## src/rtl/frame_scheduler_pkg.sv

```systemverilog
// Shared display types and widths for the screen sequencer.
package frame_scheduler_pkg;

    localparam int unsigned RGB_W   = 24;
    localparam int unsigned CH_W    = 8;
    localparam int unsigned NUM_CH  = RGB_W / CH_W;
    localparam int unsigned LEVEL_W = 3;

    typedef enum logic [1:0] {
        TITLE    = 2'd0,
        FADE_IN  = 2'd1,
        PLAY     = 2'd2,
        END_HOLD = 2'd3
    } screen_t;

endpackage

```

## src/rtl/frame_scheduler_if.sv

```systemverilog
// Frame timing, control pulses and pixel buses between the sequencer and its neighbours.
interface frame_scheduler_if;
    import frame_scheduler_pkg::*;

    logic             i_frame_start;
    logic             i_start_btn;
    logic             i_game_over;
    logic             i_p1_win;
    logic [RGB_W-1:0] i_title_rgb;
    logic [RGB_W-1:0] i_game_rgb;
    logic [RGB_W-1:0] i_end_rgb;
    screen_t          o_state;
    logic             o_is_p1_win;
    logic             o_game_rst;
    logic [RGB_W-1:0] o_rgb;

    modport master (
        output i_frame_start, i_start_btn, i_game_over, i_p1_win,
        output i_title_rgb, i_game_rgb, i_end_rgb,
        input  o_state, o_is_p1_win, o_game_rst, o_rgb
    );

    modport slave (
        input  i_frame_start, i_start_btn, i_game_over, i_p1_win,
        input  i_title_rgb, i_game_rgb, i_end_rgb,
        output o_state, o_is_p1_win, o_game_rst, o_rgb
    );

endinterface

```

## src/rtl/frame_scheduler_rgb_fader.sv

```systemverilog
// Scales each 8-bit channel by (level+1)/8; level 7 passes the pixel unchanged.
module frame_scheduler_rgb_fader
    import frame_scheduler_pkg::*;
(
    input  logic [RGB_W-1:0]   rgb_i,
    input  logic [LEVEL_W-1:0] level_i,
    output logic [RGB_W-1:0]   rgb_o
);

    localparam int unsigned GAIN_W = LEVEL_W + 1;
    localparam int unsigned PROD_W = CH_W + LEVEL_W;

    logic [GAIN_W-1:0] gain;

    assign gain = GAIN_W'(level_i) + GAIN_W'(1);

    // One 8x4 multiply per channel, keeping product bits [10:3].
    for (genvar k = 0; k < NUM_CH; k++) begin : g_ch
        logic [PROD_W-1:0] prod;
        assign prod = PROD_W'(rgb_i[CH_W*k +: CH_W]) * PROD_W'(gain);
        assign rgb_o[CH_W*k +: CH_W] = CH_W'(prod >> LEVEL_W);
    end

endmodule

```

## src/rtl/frame_scheduler.sv

```systemverilog
// Screen sequencer: selects title / faded game / game / end pixels, switching only on frame boundaries.
module frame_scheduler
    import frame_scheduler_pkg::*;
#(
    parameter int unsigned FADE_STEP_FRAMES = 4,
    parameter int unsigned HOLD_FRAMES      = 180
) (
    input  logic              i_clk,
    input  logic              i_rst,
    frame_scheduler_if.slave  bus
);

    localparam int unsigned STEP_W = (FADE_STEP_FRAMES > 1) ? $clog2(FADE_STEP_FRAMES) : 1;
    localparam int unsigned HOLD_W = $clog2(HOLD_FRAMES + 1);

    localparam logic [STEP_W-1:0]  STEP_LAST = STEP_W'(FADE_STEP_FRAMES - 1);
    localparam logic [HOLD_W-1:0]  HOLD_MAX  = HOLD_W'(HOLD_FRAMES);
    localparam logic [LEVEL_W-1:0] LEVEL_MAX = '1;

    screen_t            state_q,     state_d;
    logic [LEVEL_W-1:0] level_q,     level_d;
    logic [STEP_W-1:0]  step_q,      step_d;
    logic [HOLD_W-1:0]  hold_q,      hold_d;
    logic               start_req_q, start_req_d;
    logic               over_req_q,  over_req_d;
    logic               pend_win_q,  pend_win_d;
    logic               win_q,       win_d;
    logic               game_rst_q,  game_rst_d;
    logic [RGB_W-1:0]   rgb_q,       rgb_d;
    logic [RGB_W-1:0]   faded_rgb;

    // Control state, counters and request latches.
    always_ff @(posedge i_clk or posedge i_rst) begin
        if (i_rst) begin
            state_q     <= TITLE;
            level_q     <= '0;
            step_q      <= '0;
            hold_q      <= '0;
            start_req_q <= 1'b0;
            over_req_q  <= 1'b0;
            pend_win_q  <= 1'b0;
            win_q       <= 1'b0;
            game_rst_q  <= 1'b0;
        end else begin
            state_q     <= state_d;
            level_q     <= level_d;
            step_q      <= step_d;
            hold_q      <= hold_d;
            start_req_q <= start_req_d;
            over_req_q  <= over_req_d;
            pend_win_q  <= pend_win_d;
            win_q       <= win_d;
            game_rst_q  <= game_rst_d;
        end
    end

    // Next-state logic; requests are OR'd with the live pulse so set-and-consume works on a boundary.
    always_comb begin
        state_d     = state_q;
        level_d     = level_q;
        step_d      = step_q;
        hold_d      = hold_q;
        start_req_d = start_req_q | bus.i_start_btn;
        over_req_d  = over_req_q | bus.i_game_over;
        pend_win_d  = bus.i_game_over ? bus.i_p1_win : pend_win_q;
        win_d       = win_q;
        game_rst_d  = 1'b0;

        unique case (state_q)
            TITLE: begin
                over_req_d = 1'b0;
                if (bus.i_frame_start && start_req_d) begin
                    state_d     = FADE_IN;
                    game_rst_d  = 1'b1;
                    level_d     = '0;
                    step_d      = '0;
                    start_req_d = 1'b0;
                end
            end
            FADE_IN: begin
                start_req_d = 1'b0;
                over_req_d  = 1'b0;
                if (bus.i_frame_start) begin
                    if (step_q == STEP_LAST) begin
                        step_d = '0;
                        if (level_q == LEVEL_MAX) begin
                            state_d = PLAY;
                        end else begin
                            level_d = level_q + LEVEL_W'(1);
                        end
                    end else begin
                        step_d = step_q + STEP_W'(1);
                    end
                end
            end
            PLAY: begin
                start_req_d = 1'b0;
                if (bus.i_frame_start && over_req_d) begin
                    state_d    = END_HOLD;
                    win_d      = pend_win_d;
                    hold_d     = '0;
                    over_req_d = 1'b0;
                end
            end
            END_HOLD: begin
                if (bus.i_frame_start) begin
                    if (hold_q == HOLD_MAX) begin
                        if (start_req_d) begin
                            state_d     = TITLE;
                            start_req_d = 1'b0;
                        end
                    end else begin
                        hold_d      = hold_q + HOLD_W'(1);
                        start_req_d = 1'b0;
                    end
                end
            end
            default: state_d = TITLE;
        endcase
    end

    frame_scheduler_rgb_fader u_fader (
        .rgb_i   (bus.i_game_rgb),
        .level_i (level_q),
        .rgb_o   (faded_rgb)
    );

    // Pixel source select from the registered screen state.
    always_comb begin
        rgb_d = '0;
        unique case (state_q)
            TITLE:    rgb_d = bus.i_title_rgb;
            FADE_IN:  rgb_d = faded_rgb;
            PLAY:     rgb_d = bus.i_game_rgb;
            END_HOLD: rgb_d = bus.i_end_rgb;
            default:  rgb_d = '0;
        endcase
    end

    // Output pixel register.
    always_ff @(posedge i_clk or posedge i_rst) begin
        if (i_rst) begin
            rgb_q <= '0;
        end else begin
            rgb_q <= rgb_d;
        end
    end

    assign bus.o_state     = state_q;
    assign bus.o_is_p1_win = win_q;
    assign bus.o_game_rst  = game_rst_q;
    assign bus.o_rgb       = rgb_q;

endmodule
```

## src/flat_wrapper.sv

```systemverilog
// flat-port wrapper written by rule: the top's interface ports become plain ports
module frame_scheduler_flat import frame_scheduler_pkg::*;
#(
    parameter int unsigned FADE_STEP_FRAMES = 4,
    parameter int unsigned HOLD_FRAMES      = 180
)
  (i_clk, i_rst, bus_i_frame_start, bus_i_start_btn, bus_i_game_over, bus_i_p1_win, bus_i_title_rgb, bus_i_game_rgb, bus_i_end_rgb, bus_o_state, bus_o_is_p1_win, bus_o_game_rst, bus_o_rgb);
  frame_scheduler_if bus_i ();
  input  logic i_clk;
  input  logic i_rst;
  input wire logic [$bits(bus_i.i_frame_start)-1:0] bus_i_frame_start;
  input wire logic [$bits(bus_i.i_start_btn)-1:0] bus_i_start_btn;
  input wire logic [$bits(bus_i.i_game_over)-1:0] bus_i_game_over;
  input wire logic [$bits(bus_i.i_p1_win)-1:0] bus_i_p1_win;
  input wire logic [$bits(bus_i.i_title_rgb)-1:0] bus_i_title_rgb;
  input wire logic [$bits(bus_i.i_game_rgb)-1:0] bus_i_game_rgb;
  input wire logic [$bits(bus_i.i_end_rgb)-1:0] bus_i_end_rgb;
  output wire logic [$bits(bus_i.o_state)-1:0] bus_o_state;
  output wire logic [$bits(bus_i.o_is_p1_win)-1:0] bus_o_is_p1_win;
  output wire logic [$bits(bus_i.o_game_rst)-1:0] bus_o_game_rst;
  output wire logic [$bits(bus_i.o_rgb)-1:0] bus_o_rgb;
  assign bus_i.i_frame_start = bus_i_frame_start;
  assign bus_i.i_start_btn = bus_i_start_btn;
  assign bus_i.i_game_over = bus_i_game_over;
  assign bus_i.i_p1_win = bus_i_p1_win;
  assign bus_i.i_title_rgb = bus_i_title_rgb;
  assign bus_i.i_game_rgb = bus_i_game_rgb;
  assign bus_i.i_end_rgb = bus_i_end_rgb;
  assign bus_o_state = bus_i.o_state;
  assign bus_o_is_p1_win = bus_i.o_is_p1_win;
  assign bus_o_game_rst = bus_i.o_game_rst;
  assign bus_o_rgb = bus_i.o_rgb;
  frame_scheduler #(.FADE_STEP_FRAMES(FADE_STEP_FRAMES), .HOLD_FRAMES(HOLD_FRAMES)) u_core (.i_clk(i_clk), .i_rst(i_rst), .bus(bus_i));
endmodule
```

## config.mk

```make
export PLATFORM = ihp-sg13g2
export DESIGN_NAME = frame_scheduler_flat
export DESIGN_NICKNAME = d
export VERILOG_FILES = /design/src/rtl/frame_scheduler_pkg.sv /design/src/rtl/frame_scheduler_if.sv /design/src/rtl/frame_scheduler_rgb_fader.sv /design/src/rtl/frame_scheduler.sv /design/src/flat_wrapper.sv
export SDC_FILE = /design/constraint.sdc
export NUM_CORES = 1
export LEC_CHECK = 0
export ABC_CLOCK_PERIOD_IN_PS = 2650
export BUFFER_PORTS_ARGS = -buffer_cell sg13g2_buf_2
export CORE_MARGIN = 20
export CORE_UTILIZATION = 30
export DETAILED_ROUTE_END_ITERATION = 6
export PLACE_DENSITY_LB_ADDON = 0.2
export SETUP_SLACK_MARGIN = 0.5
export SLEW_MARGIN = 20
export SYNTH_ARGS = -nofsm -noshare
export SYNTH_HDL_FRONTEND = slang
export SYNTH_HIERARCHICAL = 1
export SYNTH_SLANG_ARGS = --single-unit
```

## constraint.sdc

```tcl
create_clock -name i_clk -period 2.65 [get_ports i_clk]
set_clock_uncertainty 0.15 [all_clocks]
set_input_delay 0.265 -clock i_clk [delete_from_list [all_inputs] [get_ports i_clk]]
set_output_delay 0.265 -clock i_clk [all_outputs]
set_load 0.03 [all_outputs]
```

## ihp-sg13g2_excerpts/config.mk

```make
# From ihp-sg13g2/config.mk (excerpt)
# A value set with ?= is a default, which the design's own settings replace.
export DONT_USE_CELLS += \
sg13g2_lgcp_1 \
sg13g2_sighold \
sg13g2_slgcp_1 \
sg13g2_dfrbp_2
export IO_PLACER_V ?= Metal2
export IO_PLACER_H ?= Metal3
export MIN_ROUTING_LAYER    ?= Metal2
export MAX_ROUTING_LAYER    ?= Metal5
```

## ihp-sg13g2_excerpts/tech.lef

```lef
# From ihp-sg13g2/lef/sg13g2_tech.lef (excerpt)
LAYER Metal1
  TYPE ROUTING ;
  DIRECTION HORIZONTAL ;
  PITCH 0.42 ;
  WIDTH 0.16 ;
END Metal1
LAYER Metal2
  TYPE ROUTING ;
  DIRECTION VERTICAL ;
  PITCH 0.48 ;
  WIDTH 0.20 ;
END Metal2
LAYER Metal3
  TYPE ROUTING ;
  DIRECTION HORIZONTAL ;
  PITCH 0.42 ;
  WIDTH 0.20 ;
END Metal3
LAYER Metal4
  TYPE ROUTING ;
  DIRECTION VERTICAL ;
  PITCH 0.48 ;
  WIDTH 0.20 ;
END Metal4
LAYER Metal5
  TYPE ROUTING ;
  DIRECTION HORIZONTAL ;
  PITCH 0.42 ;
  WIDTH 0.20 ;
END Metal5
# From ihp-sg13g2/lef/sg13g2_stdcell.lef (excerpt)
SITE CoreSite
  CLASS CORE ;
  SIZE 0.48 BY 3.78 ;
END CoreSite
```

## ihp-sg13g2_excerpts/setRC.tcl

```tcl
# From ihp-sg13g2/setRC.tcl (excerpt)
# kohm/um and pF/um, for estimates until the routed wires are extracted.
set_layer_rc -layer Metal2 -resistance 2.53519E-03 -capacitance 1.69121E-04
set_layer_rc -layer Metal3 -resistance 1.54329E-03 -capacitance 1.82832E-04
set_layer_rc -layer Metal4 -resistance 6.31424E-04 -capacitance 1.66454E-04
set_layer_rc -layer Metal5 -resistance 6.84051E-04 -capacitance 8.57431E-05
set_wire_rc -signal -resistance 2.07259E-03 -capacitance 1.73072E-04
set_wire_rc -clock -resistance 2.48603E-03 -capacitance 1.44812E-04
```

## ihp-sg13g2_excerpts/cells.lib

```liberty
/* Parts of the Liberty data used for synthesis and timing (excerpt, values as in the source).
   Cells: for some kinds of gate, the type with the most instances after synthesis (run 1). It also
   covers part of the worst setup path after layout (run 1). Delay tables are given for some arcs of
   that path. Where several tables fit an arc's edges, the slowest sets its delay; tables that set
   no delay on this path are left out. The other tables are samples, cut to their first index
   points. Everything else is left out. */
/* ihp-sg13g2/lib/sg13g2_stdcell_typ_1p20V_25C.lib */
library (sg13g2_stdcell_typ_1p20V_25C) {
  delay_model : table_lookup;
  capacitive_load_unit (1,pf);
  leakage_power_unit : "1pW";
  time_unit : "1ns";
  voltage_unit : "1V";
  nom_temperature : 25;
  nom_voltage : 1.2;
  operating_conditions (sg13g2_stdcell_typ_1p20V_25C) {
    process : 1;
    temperature : 25;
    voltage : 1.2;
  }
  power_lut_template (POWER_7x7ds1) {
    variable_1 : input_transition_time;
    variable_2 : total_output_net_capacitance;
  }
  lu_table_template (TIMING_DELAY_7x7ds1) {
    variable_1 : input_net_transition;
    variable_2 : total_output_net_capacitance;
  }
  power_lut_template (passive_POWER_7x1ds1) {
    variable_1 : input_transition_time;
  }
  cell (sg13g2_buf_8) {
    area : 23.5872;
    pin (X) {
      direction : "output";
      function : "A";
      timing () {
        related_pin : "A";
        timing_sense : positive_unate;
        timing_type : combinational;
        cell_fall (TIMING_DELAY_7x7ds1) {
          index_1 ("0.0186, 0.0966, 0.174, 0.3294, 0.6408, 1.263, 2.5074");
          index_2 ("0.001, 0.1872, 0.312, 0.5184, 0.864, 1.44, 2.4");
          values ( \
            "0.0630408, 0.128584, 0.164302, 0.222447, 0.319423, 0.480942, 0.749679", \
            "0.100198, 0.166951, 0.202729, 0.260967, 0.357986, 0.519298, 0.787991", \
            "0.124937, 0.193854, 0.229647, 0.287936, 0.384826, 0.546217, 0.814808", \
            "0.160674, 0.234479, 0.270332, 0.328381, 0.425315, 0.58644, 0.855168", \
            "0.209615, 0.292884, 0.329405, 0.386781, 0.483137, 0.643491, 0.912004", \
            "0.270826, 0.368124, 0.405768, 0.465241, 0.5607, 0.720198, 0.98756", \
            "0.347584, 0.465706, 0.509064, 0.569767, 0.666411, 0.82741, 1.09411" \
          );
        }
      }
    }
    pin (A) {
      direction : "input";
      capacitance : 0.00856578;
    }
  }
  cell (sg13g2_dfrbpq_1) {
    area : 48.9888;
    cell_leakage_power : 510.516;
    pin (Q) {
      direction : "output";
      function : "IQ";
    }
    pin (CLK) {
      direction : "input";
      capacitance : 0.00276968;
      internal_power () {
        rise_power (passive_POWER_7x1ds1) {
          index_1 ("0.0186, 0.0966");
          values ( \
            "0.0110468, 0.0106605" \
          );
        }
      }
    }
    pin (D) {
      direction : "input";
      capacitance : 0.00141962;
    }
    pin (RESET_B) {
      direction : "input";
      capacitance : 0.00508666;
    }
    ff (IQ,IQN) {
      clear : "RESET_B'";
      clocked_on : "CLK";
      next_state : "D";
    }
  }
  cell (sg13g2_nand2_1) {
    area : 7.2576;
    cell_leakage_power : 81.2456;
    pin (Y) {
      direction : "output";
      function : "!(A*B)";
    }
    pin (A) {
      direction : "input";
      capacitance : 0.00288593;
    }
    pin (B) {
      direction : "input";
      capacitance : 0.00297812;
    }
  }
  cell (sg13g2_nor2_1) {
    area : 7.2576;
    cell_leakage_power : 82.9235;
    pin (Y) {
      direction : "output";
      function : "!(A+B)";
    }
    pin (A) {
      direction : "input";
      capacitance : 0.00304068;
    }
    pin (B) {
      direction : "input";
      capacitance : 0.00291906;
    }
  }
  cell (sg13g2_o21ai_1) {
    area : 9.072;
    cell_leakage_power : 126.64;
    pin (Y) {
      direction : "output";
      function : "!((A1+A2)*B1)";
      internal_power () {
        related_pin : "B1";
        rise_power (POWER_7x7ds1) {
          index_1 ("0.0186, 0.0966, 0.174");
          index_2 ("0.001, 0.0234, 0.039");
          values ( \
            "0.00172614, 0.00224959, 0.00224182", \
            "0.00156982, 0.00200902, 0.00204874", \
            "0.00172095, 0.00186158, 0.00200056" \
          );
        }
      }
    }
    pin (A1) {
      direction : "input";
      capacitance : 0.00337155;
    }
    pin (A2) {
      direction : "input";
      capacitance : 0.0033406;
    }
    pin (B1) {
      direction : "input";
      capacitance : 0.00320963;
    }
  }
  cell (sg13g2_xor2_1) {
    area : 14.5152;
    pin (X) {
      direction : "output";
      function : "(A^B)";
      timing () {
        related_pin : "A";
        timing_sense : positive_unate;
        timing_type : combinational;
        when : "!B";
        cell_fall (TIMING_DELAY_7x7ds1) {
          index_1 ("0.0186, 0.0966, 0.174, 0.3294, 0.6408, 1.263, 2.5074");
          index_2 ("0.001, 0.0234, 0.039, 0.0648, 0.108, 0.18, 0.3");
          values ( \
            "0.0876569, 0.14919, 0.184604, 0.242274, 0.338195, 0.498148, 0.764441", \
            "0.116582, 0.179129, 0.214719, 0.272396, 0.368409, 0.528318, 0.794548", \
            "0.136023, 0.200303, 0.236138, 0.293985, 0.390034, 0.549977, 0.81617", \
            "0.163493, 0.231387, 0.267732, 0.325972, 0.422253, 0.582286, 0.848592", \
            "0.200369, 0.275194, 0.312101, 0.370525, 0.467085, 0.627113, 0.893646", \
            "0.24492, 0.331652, 0.371307, 0.431074, 0.527331, 0.686868, 0.953072", \
            "0.297372, 0.403567, 0.447461, 0.510673, 0.610219, 0.771022, 1.03849" \
          );
        }
      }
    }
    pin (A) {
      direction : "input";
      capacitance : 0.00574527;
    }
    pin (B) {
      direction : "input";
      capacitance : 0.00513561;
    }
  }
}
```

Cells and area after synthesis (run 1), for the excerpt's cell types:

Instances and area
* o21ai_1: count 76, area of all instances 689.5 um2
* nand2_1: count 65, area of all instances 471.7 um2
* dfrbpq_1: count 44, area of all instances 2155.5 um2
* nor2_1: count 44, area of all instances 319.3 um2
* xor2_1: count 21, area of all instances 304.8 um2
* buf_8: count 3, area of all instances 70.8 um2
* types not in the excerpt (27): count 421, area of all instances 4938.0 um2
* total: count 674, area of all instances 8949.7 um2

Worst setup path after layout (run 1), arc by arc:

Extracted parasitics: loads include the wires, and delays are computed at the effective capacitance, not at the whole load.

* kind: flip-flop to flip-flop
* clock arrival at the launching flip-flop: 0.1818 ns

Arc by arc
* dfrbpq_2: timing arc CLK->Q, edges rise->fall, input wire delay 0.0000 ns, slew at the input 0.0337 ns, output load 0.0308 pF, cell delay 0.2142 ns
* xor2_1: timing arc A->X, edges fall->fall, input wire delay 0.0007 ns, slew at the input 0.0598 ns, output load 0.0051 pF, cell delay 0.1143 ns
* buf_4: timing arc A->X, edges fall->fall, input wire delay 0.0000 ns, slew at the input 0.0587 ns, output load 0.0320 pF, cell delay 0.1031 ns
* buf_8: timing arc A->X, edges fall->fall, input wire delay 0.0004 ns, slew at the input 0.0388 ns, output load 0.0196 pF, cell delay 0.0792 ns
* buf_2: timing arc A->X, edges fall->fall, input wire delay 0.0001 ns, slew at the input 0.0233 ns, output load 0.0177 pF, cell delay 0.0855 ns
* and3_1: timing arc C->X, edges fall->fall, input wire delay 0.0005 ns, slew at the input 0.0391 ns, output load 0.0068 pF, cell delay 0.0945 ns
* a221oi_1: timing arc C1->Y, edges fall->rise, input wire delay 0.0001 ns, slew at the input 0.0327 ns, output load 0.0087 pF, cell delay 0.1237 ns
* nand3_1: timing arc B->Y, edges rise->fall, input wire delay 0.0001 ns, slew at the input 0.1735 ns, output load 0.0036 pF, cell delay 0.1149 ns
* buf_2: timing arc A->X, edges fall->fall, input wire delay 0.0000 ns, slew at the input 0.0721 ns, output load 0.0165 pF, cell delay 0.1069 ns
* nand4_1: timing arc B->Y, edges fall->rise, input wire delay 0.0004 ns, slew at the input 0.0385 ns, output load 0.0079 pF, cell delay 0.0592 ns
* nand3_1: timing arc B->Y, edges rise->fall, input wire delay 0.0001 ns, slew at the input 0.0694 ns, output load 0.0089 pF, cell delay 0.1198 ns
* buf_1: timing arc A->X, edges fall->fall, input wire delay 0.0001 ns, slew at the input 0.0995 ns, output load 0.0071 pF, cell delay 0.1016 ns
* inv_2: timing arc A->Y, edges fall->rise, input wire delay 0.0000 ns, slew at the input 0.0332 ns, output load 0.0150 pF, cell delay 0.0426 ns
* o21ai_1: timing arc A2->Y, edges rise->fall, input wire delay 0.0001 ns, slew at the input 0.0388 ns, output load 0.0051 pF, cell delay 0.0631 ns
* a221oi_1: timing arc B2->Y, edges fall->rise, input wire delay 0.0001 ns, slew at the input 0.0550 ns, output load 0.0065 pF, cell delay 0.1702 ns
* xor2_1: timing arc A->X, edges rise->rise, input wire delay 0.0001 ns, slew at the input 0.1476 ns, output load 0.0072 pF, cell delay 0.1619 ns
* mux4_1: timing arc A2->X, edges rise->rise, input wire delay 0.0001 ns, slew at the input 0.0932 ns, output load 0.0020 pF, cell delay 0.1786 ns

* arrival: 2.1180 ns
* data required time: 2.5630 ns
* setup slack: 0.4450 ns

==> results of run 1 <==
## stage by stage
step	std cells	hold slack (ns)	power, mW	instance area, µm²
floorplan	674	0.122	4.39	8950
detailed placement	792	0.153	5.18	9910
CTS	864	0.0911	6.09	10800
global route	890	0.0757	6.76	11100
global placement	792	0.145	5.12	9910
finish	890	0.107	6.30	11100
## per-layer routing
| metal | GRT usage [%] | vias up | routed length (µm) | part of all wire, % |
|---|---|---|---|---|
| Metal5 | 0 | - | 0 | 0 |
| Metal4 | 0.197 | 0 | 955 | 4.1 |
| Metal3 | 11.2 | 154 | 10700 | 45 |
| Metal2 | 16.2 | 2502 | 11800 | 50 |
| Metal1 | - | 2865 | - | - |
## power by group
| group | internal, mW | total [mW] | switching (mW) |
|---|---|---|---|
| Combinational | 2.20 | 4.39 | 2.18 |
| Clock | 0.255 | 0.461 | 0.205 |
| Sequential | 1.35 | 1.45 | 0.0989 |
## synth_stat cells, types with 23 or more instances
library cell and instances:
o21ai_1 76, nand2_1 65, dfrbpq_1 44, nor2_1 44
buf_1 42, a21oi_1 38, xnor2_1 32, inv_1 29
nand3_1 29, mux4_1 24, nor3_1 23
## worst max-delay path, stage by stage (launching register included)
cell and delay (ns):
dfrbpq_2 0.21, xor2_1 0.11, buf_4 0.10, buf_8 0.08, buf_2 0.09, and3_1 0.09, a221oi_1 0.12, nand3_1 0.11
buf_2 0.11, nand4_1 0.06, nand3_1 0.12, buf_1 0.10, inv_2 0.04, o21ai_1 0.06, a221oi_1 0.17, xor2_1 0.16
mux4_1 0.18
## cell families after synthesis
group | count (synthesis) | share of synthesized area [%]
buf+inv | 92 | 7.97
flops | 44 | 24.1
xor+xnor | 53 | 8.60
simple gates | 290 | 29.2
mux | 30 | 11.4
compound gates | 165 | 18.7
## worst paths after layout
| path | end | slack, ns | depth (start not counted) | from |
|---|---|---|---|---|
| setup / recovery | u_core/bus.o_rgb[12]$_DFF_PP0_ | 0.44 | 16 | u_core/level_q[1]$_DFFE_PP0P_ |
| max in group asynchronous | u_core/bus.o_rgb[8]$_DFF_PP0_ | 1.53 | 4 | i_rst |
| setup reg to reg | u_core/bus.o_rgb[12]$_DFF_PP0_ | 0.44 | 16 | u_core/level_q[1]$_DFFE_PP0P_ |
| hold reg to reg | u_core/bus.o_is_p1_win$_DFFE_PP0P_ | 0.17 | 1 | u_core/bus.o_is_p1_win$_DFFE_PP0P_ |
| hold / removal | u_core/start_req_q$_DFF_PP0_ | 0.11 | 2 | bus_i_frame_start |
| min in group asynchronous | u_core/bus.o_rgb[19]$_DFF_PP0_ | 0.18 | 2 | i_rst |
## flip-flops by register name, summed over array words and instances, names as in the netlist, 2 cells and up
signal,cells
u_core/hold_q,8
u_core/level_q,3
u_core/bus.o_rgb,24
u_core/bus.o_state,2
u_core/step_q,2
## what timing repair did
item / 4_1_cts / 5_1_grt
pin swaps: 39 / 34
resized for setup: 44 / 29
hold endpoints to repair: 0 / 0
setup endpoints to repair: 15 / 15
setup buffers: 59 / 26
## cell type report
cell class | count | area (µm²) | area share, %
repair buffers | 266 | 2380 | 21.4
clock inverters | 4 | 21.8 | 0.196
flip-flops and latches | 44 | 2160 | 19.4
multi-input cells | 538 | 6180 | 55.6
clock buffers | 9 | 212 | 1.91
inverters | 29 | 161 | 1.45
==> metrics.csv, run 1 <==
metric;value;unit
Synth Net Count;752;
Place WS;0.196;ns
Die Y;213;µm
yosys warns;5;
status;complete, no violations;
DRC;0;
fin util;38.8;%
Final Setup Violations;0;
synthesized instance count;674;
initial antenna violation count;0;
Initial Utilization;31.2;%
post-route minimum period;2.21;ns
Synth Flop Type;dfrbpq_1;
CP Data Arrival Time;2.12;ns
Fin. Hold Viols;0;
total number of vias;5521;
Placer Congestion;0.536;
Worst Setup End Kind;flip-flop;
# hold bufs at CTS;0;
unrepaired setup endpoints after global routing;yes;
Initial DRT Pass Iterations;5;
max-fanout violation count;0;
clock latency on the worst-skew pair;0.19;ns
antenna viol nets, final;0;
vias in the first global route;5464;
Slew @ Worst Pin;0.460;ns
max-cap violation count;0;
x dimension of the die;213;µm
library cells used by synthesis;33;
Yosys top cell area share;24.1;%
CTS tree;built;
commonest non-fill, non-tap cell in the layout;buf_2;
first-pass GRT wire length;35900;µm
most frequent cells in the layout;buf_2 (130), buf_1 (117), o21ai_1 (76), nand2_1 (61), dfrbpq_1 (41);
CP max FO;6;
critical path startpoint category;flip-flop;
setup tns final;0;ns
overflow left after global routing;0;
Boundary Pins;106;
HP Class;in2reg;
CP required;2.56;ns
Core ar.;0.0287;mm²
mean post-synth cell area;13.3;µm²
fin nets;966;
peak supply drop;8600;µV
detailed-placement wirelength estimate;18100;µm
final WL;23400;µm
cell taking the most area after synthesis;dfrbpq_1;
total track usage;6.77;%
htree depth;3;
Seq cells post-synth;44;
wire length per cell;26.3;µm
Pleak;1150;nW
Slew HR;81.6;%
row count;44;
overall die area;0.0453;mm²
fmax;454;MHz
initial DRC count;376;
Post-Synthesis Cell Area;0.00895;mm²
ratio of cells with drive above 1 in the final layout;21.3;%
Reg clk slew, reported paths;0.03;ns
Layout Area Growth over Synthesis;24.1;%
final worst path period share;83.2;%
largest net degree at the start of global routing;9;
Synth area leaders;dfrbpq_1 (24%), mux4_1 (10%), o21ai_1 (7.7%);
clk root buf;buf_8;
vias per cell;6.20;
Setup CP Type;reg2reg;
Pwr Density;567;mW/mm²
sequential area share after synthesis;24.1;%
clock sink count;44;
Final WS setup;0.445;ns
clk buf depth;2;
antenna diode count;0;
Port Buffers;105;
Slew Viols, Final;0;
fill count;1905;
Tapcells;0;
CTS Buf Count;9;
No activity file was read; power rests on OpenSTA's default activity.
==> run 2: changes to the inputs <==
--- a/config.mk
+++ b/config.mk
@@ -5,7 +5,7 @@
 export SDC_FILE = /design/constraint.sdc
 export NUM_CORES = 1
 export LEC_CHECK = 0
-export ABC_CLOCK_PERIOD_IN_PS = 2650
+export ABC_CLOCK_PERIOD_IN_PS = 1800
 export BUFFER_PORTS_ARGS = -buffer_cell sg13g2_buf_2
 export CORE_MARGIN = 20
 export CORE_UTILIZATION = 30
==> constraint.sdc (replaced) <==
create_clock -name i_clk -period 1.8 [get_ports i_clk]
set_clock_uncertainty 0.15 [all_clocks]
set_input_delay 0.18 -clock i_clk [delete_from_list [all_inputs] [get_ports i_clk]]
set_output_delay 0.18 -clock i_clk [all_outputs]
set_load 0.03 [all_outputs]
==> run 2 against run 1 <==
Compared with the run above: the flow now finishes with violations (negative setup slack); register-to-register slack got worse by 0.81 ns; first-iteration DRC count fell by 17%; design area up 14%; core utilization is 5.5 points higher; maximum frequency rose by 1.9%; routed wire length grew 7.4%; power is 62% higher; via count up 8.7%; die area did not move; count of clock-buffer cells in the layout unchanged; largest power group unchanged.
==> metrics.csv, run 2 (same netlist as run 1, synthesis figures left out) <==
metric;value;unit
DRC;0;
worst path cell trace;xor2_1 > and2_2 > buf_1 > nand4_1 > a221oi_1 > buf_2 > nand4_1 > nand3_1 > buf_1 > inv_2 > o21ai_1 > a221oi_1 > xor2_1 > mux4_1;
fin nets;1124;
clk root buf;buf_8;
CTS tree;built;
htree depth;3;
row count;44;
Fin. Hold Viols;0;
Port Buffers;105;
unrepaired setup endpoints after global routing;yes;
Crit path largest cell delay;0.21;ns
CP max FO;4;
x dimension of the die;213;µm
status;finished with violations;
fill count;1849;
max reg flops;24;
CTS Buf Count;9;
final WL;25200;µm
FF-to-FF setup slack;-0.36;ns
max-fanout violation count;0;
hold depth;2;
clock sink count;44;
failing checks;negative setup slack;
antenna viol nets, final;0;
detailed-placement wirelength estimate;20500;µm
peak supply drop;16500;µV
Pleak;1070;nW
overall die area;0.0453;mm²
routed wl Metal4;908;µm
initial antenna violation count;0;
Tapcells;0;
commonest non-fill, non-tap cell in the layout;buf_1;
ratio of cells with drive above 1 in the final layout;22.0;%
CP Data Arrival Time;2.07;ns
Die Y;213;µm
most frequent cells in the layout;buf_1 (248), buf_2 (144), o21ai_1 (76), nand2_1 (58), nor2_1 (42);
Final WS setup;-0.363;ns
Initial DRT Pass Iterations;4;
vias in the first global route;6031;
Final Setup Violations;20;
antenna diode count;0;
Place WS;-0.395;ns
clk buf depth;2;
critical path startpoint category;flip-flop;
Boundary Pins;106;
Layout Area Growth over Synthesis;41.8;%
Slew HR;81.0;%
post-route minimum period;2.16;ns
clock latency on the worst-skew pair;0.18;ns
fmax;462;MHz
Pwr Density;805;mW/mm²
Slew Viols, Final;0;
Initial Utilization;31.2;%
overflow left after global routing;0;
Placer Congestion;0.552;
vias per cell;5.73;
overall power;10.2;mW
total track usage;7.33;%
Metal2 wire length;12800;µm
max-cap violation count;0;
first-pass GRT wire length;38700;µm
Reg clk slew, reported paths;0.03;ns
Metal3 WL;11400;µm
largest net degree at the start of global routing;9;
HP Class;in2reg;
Core ar.;0.0287;mm²
# hold bufs at CTS;0;
initial DRC count;312;
CP required;1.71;ns
wire length per cell;24.0;µm
DR top layer;Metal5;
Reg2Reg Depth;14;
total number of vias;6002;
Slew @ Worst Pin;0.475;ns
final worst path period share;120;%
Worst Setup End Kind;flip-flop;
Worst path slowest cell;dfrbpq_2;
Setup CP Type;reg2reg;
-- run 2: metal layers --
metal,GRT usage (%),vias up
Metal1,-,3182
Metal2,18.0,2641
Metal3,11.9,177
Metal4,0.0395,2
Metal5,0,-
-- run 2: final timing paths --
kind | start | to
worst max-delay path | u_core/level_q[1]$_DFFE_PP0P_ | u_core/bus.o_rgb[12]$_DFF_PP0_
worst min-delay path | bus_i_frame_start | u_core/start_req_q$_DFF_PP0_
worst max register to register | u_core/level_q[1]$_DFFE_PP0P_ | u_core/bus.o_rgb[12]$_DFF_PP0_
worst min register to register | u_core/hold_q[7]$_DFFE_PP0P_ | u_core/hold_q[7]$_DFFE_PP0P_
max in group asynchronous | i_rst | u_core/pend_win_q$_DFF_PP0_
min in group asynchronous | i_rst | u_core/bus.o_rgb[18]$_DFF_PP0_
-- run 2: through the flow --
step | utilization [%] | area (µm²) | instances | hold WS [ns] | TNS, ns
final | 44.3 | 12700 | 1048 | 0.0203 | -5.25
after floorplan | - | 9030 | 674 | 0.0859 | -3.00
after global placement | 40.1 | 11500 | 985 | 0.143 | -4.17
after detailed placement | 40.1 | 11500 | 985 | 0.155 | -5.20
after CTS | 43.9 | 12600 | 1044 | 0.00457 | -4.91
after global routing | 44.3 | 12700 | 1048 | -0.00183 | -7.83
-- run 2: worst max-delay path, delay by kind of cell, from the launching register on --
family                    cells  cell delay (ns)
and+or+nand+nor               4             0.51
AOI/OAI and AO/OA             3             0.34
buffers and inverters         4             0.33
xor gates and xnor gates      2             0.30
DFF                           1             0.21
muxes                         1             0.20
-- run 2: power breakdown --
part | switching [mW] | internal [mW]
Clock | 0.294 | 0.375
Combinational | 3.47 | 3.95
Sequential | 0.133 | 2.00
-- run 2: layout make-up --
type,count,area (µm²),area share (%)
Multi-Input combinational cell,538,6230,49.1
Clock buffer,9,212,1.67
Timing Repair Buffer,424,3890,30.7
Sequential cell,44,2160,17.1
Inverter,29,169,1.33
Clock inverter,4,21.8,0.172
-- run 2: what timing repair did --
action / 4_1_cts / 5_1_grt
setup buffers: 46 / 4
resized for setup: 78 / 16
hold endpoints to repair: 0 / 0
pin swaps: 54 / 32
endpoints found under the setup margin: 27 / 33
==> run 3: changes to the inputs <==
--- a/config.mk
+++ b/config.mk
@@ -8,7 +8,7 @@
 export ABC_CLOCK_PERIOD_IN_PS = 1800
 export BUFFER_PORTS_ARGS = -buffer_cell sg13g2_buf_2
 export CORE_MARGIN = 20
-export CORE_UTILIZATION = 30
+export CORE_UTILIZATION = 53
 export DETAILED_ROUTE_END_ITERATION = 6
 export PLACE_DENSITY_LB_ADDON = 0.2
 export SETUP_SLACK_MARGIN = 0.5
==> run 3 against run 2 <==
Compared with the run above: the flow still finishes with violations (negative setup slack); register-to-register slack lost 0.11 ns; sequential power is essentially flat; non-clock buffer count shrank 24; via count grew 6.3%; maximum frequency shrank 4.7%; power shrank 4.6%; sequential cell count is the same; core utilization grew 31 points; global-route usage grew 3.8 points; worst hold slack gained 0.014 ns; clock power shrank 29%; count of clock-buffer cells in the layout grew 3; largest power group unchanged.
==> metrics.csv, run 3 (same netlist as run 1, synthesis figures left out) <==
metric;value;unit
status;finished with violations;
failing checks;negative setup slack;
Worst Setup End Kind;flip-flop;
Final WS setup;-0.470;ns
ratio of cells with drive above 1 in the final layout;22.7;%
HP Class;in2async;
detailed-placement wirelength estimate;19200;µm
total number of vias;6382;
Slew HR;84.1;%
first-pass GRT wire length;37600;µm
vias in the first global route;5873;
Reg2Reg Depth;12;
clock latency on the worst-skew pair;0.24;ns
Slew @ Worst Pin;0.399;ns
final worst path period share;126;%
max reg flops;24;
FF-to-FF setup slack;-0.47;ns
antenna viol nets, final;0;
most frequent cells in the layout;buf_1 (225), buf_2 (156), o21ai_1 (76), nand2_1 (56);
unrepaired setup endpoints after global routing;yes;
CTS Buf Count;9;
routed wl Metal4;1890;µm
Tapcells;0;
fin nets;1100;
CP Data Arrival Time;2.24;ns
CP required;1.77;ns
Metal3 WL;9120;µm
Final Setup Violations;19;
Die Y;170;µm
antenna diode count;0;
initial antenna violation count;0;
critical path startpoint category;flip-flop;
Cell Count, Final, Fillers Out;1027;
fmax;441;MHz
clock sink count;44;
Pwr Density;797;mW/mm²
clock network power share;4.9;%
post-route minimum period;2.27;ns
total track usage;11.1;%
clk root buf;buf_4;
Initial DRT Pass Iterations;4;
fin util;75.7;%
Boundary Pins;106;
Inst Count DP;967;
Reg-to-Reg End;u_core/bus.o_rgb[14]$_DFF_PP0_;
Comb power frac;73.3;%
Port Buffers;105;
Reg clk slew, reported paths;0.06;ns
max-fanout violation count;0;
P_sw;3.91;mW
Placer Congestion;0.521;
overflow left after global routing;0;
commonest non-fill, non-tap cell in the layout;buf_1;
overall die area;0.0289;mm²
largest net degree at the start of global routing;9;
htree depth;3;
initial DRC count;411;
Pleak;330;nW
Critical Path Source;u_core/level_q[0]$_DFFE_PP0P_;
Slew Viols, Final;0;
vias per cell;6.21;
CP max FO;4;
clk buf depth;2;
Fin. Hold Viols;0;
DRC;0;
peak supply drop;7900;µV
Hold Worst Slack;0.0347;ns
final WL;24400;µm
Metal2 wire length;13400;µm
Worst setup endpoint;u_core/bus.o_rgb[14]$_DFF_PP0_;
Core ar.;0.0162;mm²
part of the power in registers;21.8;%
Setup CP Type;reg2reg;
overall power;9.75;mW
FF-to-FF Start;u_core/level_q[0]$_DFFE_PP0P_;
Layout Area Growth over Synthesis;36.7;%
Initial Utilization;55.4;%
max-cap violation count;0;
Int Power;5.84;mW
x dimension of the die;170;µm
Sw Share;40.1;%
wire length per cell;23.8;µm
CTS tree;built;
row count;33;
-- run 3: cell types whose count changed in the layout (fill, tap and decap cells not counted), sizes merged --
cell,previous run,this run
dlygate4sd3,0,2
buf,433,410
-- run 3: worst min path at each step --
| stage | slack, ns | end | start |
|---|---|---|---|
| 5_1_grt | 0.01 | u_core/pend_win_q$_DFF_PP0_ | bus_i_game_over |
| 3_3_place_gp | 0.14 | u_core/hold_q[7]$_DFFE_PP0P_ | u_core/hold_q[7]$_DFFE_PP0P_ |
| 3_5_place_dp | 0.14 | u_core/hold_q[7]$_DFFE_PP0P_ | u_core/hold_q[7]$_DFFE_PP0P_ |
| 2_1_floorplan | 0.09 | u_core/start_req_q$_DFF_PP0_ | bus_i_frame_start |
| 6_report | 0.03 | u_core/bus.o_rgb[18]$_DFF_PP0_ | i_rst |
| 4_1_cts | 0.02 | u_core/pend_win_q$_DFF_PP0_ | bus_i_game_over |
-- run 3: what timing repair did --
| item | 4_1_cts | 5_1_grt |
|---|---|---|
| pin swaps | 34 | 42 |
| cloned | 0 | 0 |
| hold buffers | 2 | 0 |
| setup buffers | 27 | 15 |
| endpoints found under the setup margin | 33 | 31 |
| hold endpoints to repair | 3 | 0 |
| gates resized for setup | 61 | 28 |
-- run 3: area by class of cell --
class / instances / area (µm²)
Clock buffer: 12 / 152
Clock inverter: 4 / 21.8
Fill cell: 751 / 3930
Inverter: 29 / 163
Multi-Input combinational cell: 538 / 6250
Sequential cell: 44 / 2160
Timing Repair Buffer: 400 / 3490
-- run 3: routing by layer --
metal | up-vias | share of wire (%) | track usage (%)
Metal3 | 374 | 37 | 14.4
Metal5 | - | 0 | 0
Metal2 | 2861 | 55 | 31.6
Metal4 | 0 | 7.7 | 0.670
Metal1 | 3147 | - | -
-- run 3: worst max-delay path, stage by stage, from the launching register on --
cell,delay (ns)
dfrbpq_2,0.21
xor2_1,0.19
buf_1,0.12
and2_2,0.12
nand4_1,0.09
a221oi_1,0.27
nand4_1,0.22
nand3_1,0.11
a22oi_1,0.11
nor3_1,0.18
a21oi_2,0.08
xor2_1,0.11
mux4_1,0.19
-- run 3: stage by stage --
stage / cell area, µm² / setup TNS (ns) / setup slack (ns)
after floorplan: 9030 / -3.00 / -0.277
after global placement: 11300 / -4.19 / -0.366
after detailed placement: 11300 / -5.53 / -0.468
after CTS: 12000 / -4.29 / -0.362
after global routing: 12200 / -8.31 / -0.562
final: 12200 / -6.19 / -0.470
-- run 3: power groups by stage --
stage | clock [mW] | combinational (mW) | sequential [mW]
6_report | 0.478 | 7.15 | 2.12
5_1_grt | 0.532 | 7.70 | 2.15
4_1_cts | 0.495 | 6.74 | 2.14
3_5_place_dp | 0 | 6.20 | 2.15
3_3_place_gp | 0 | 5.97 | 2.14
2_1_floorplan | 0 | 4.17 | 2.39
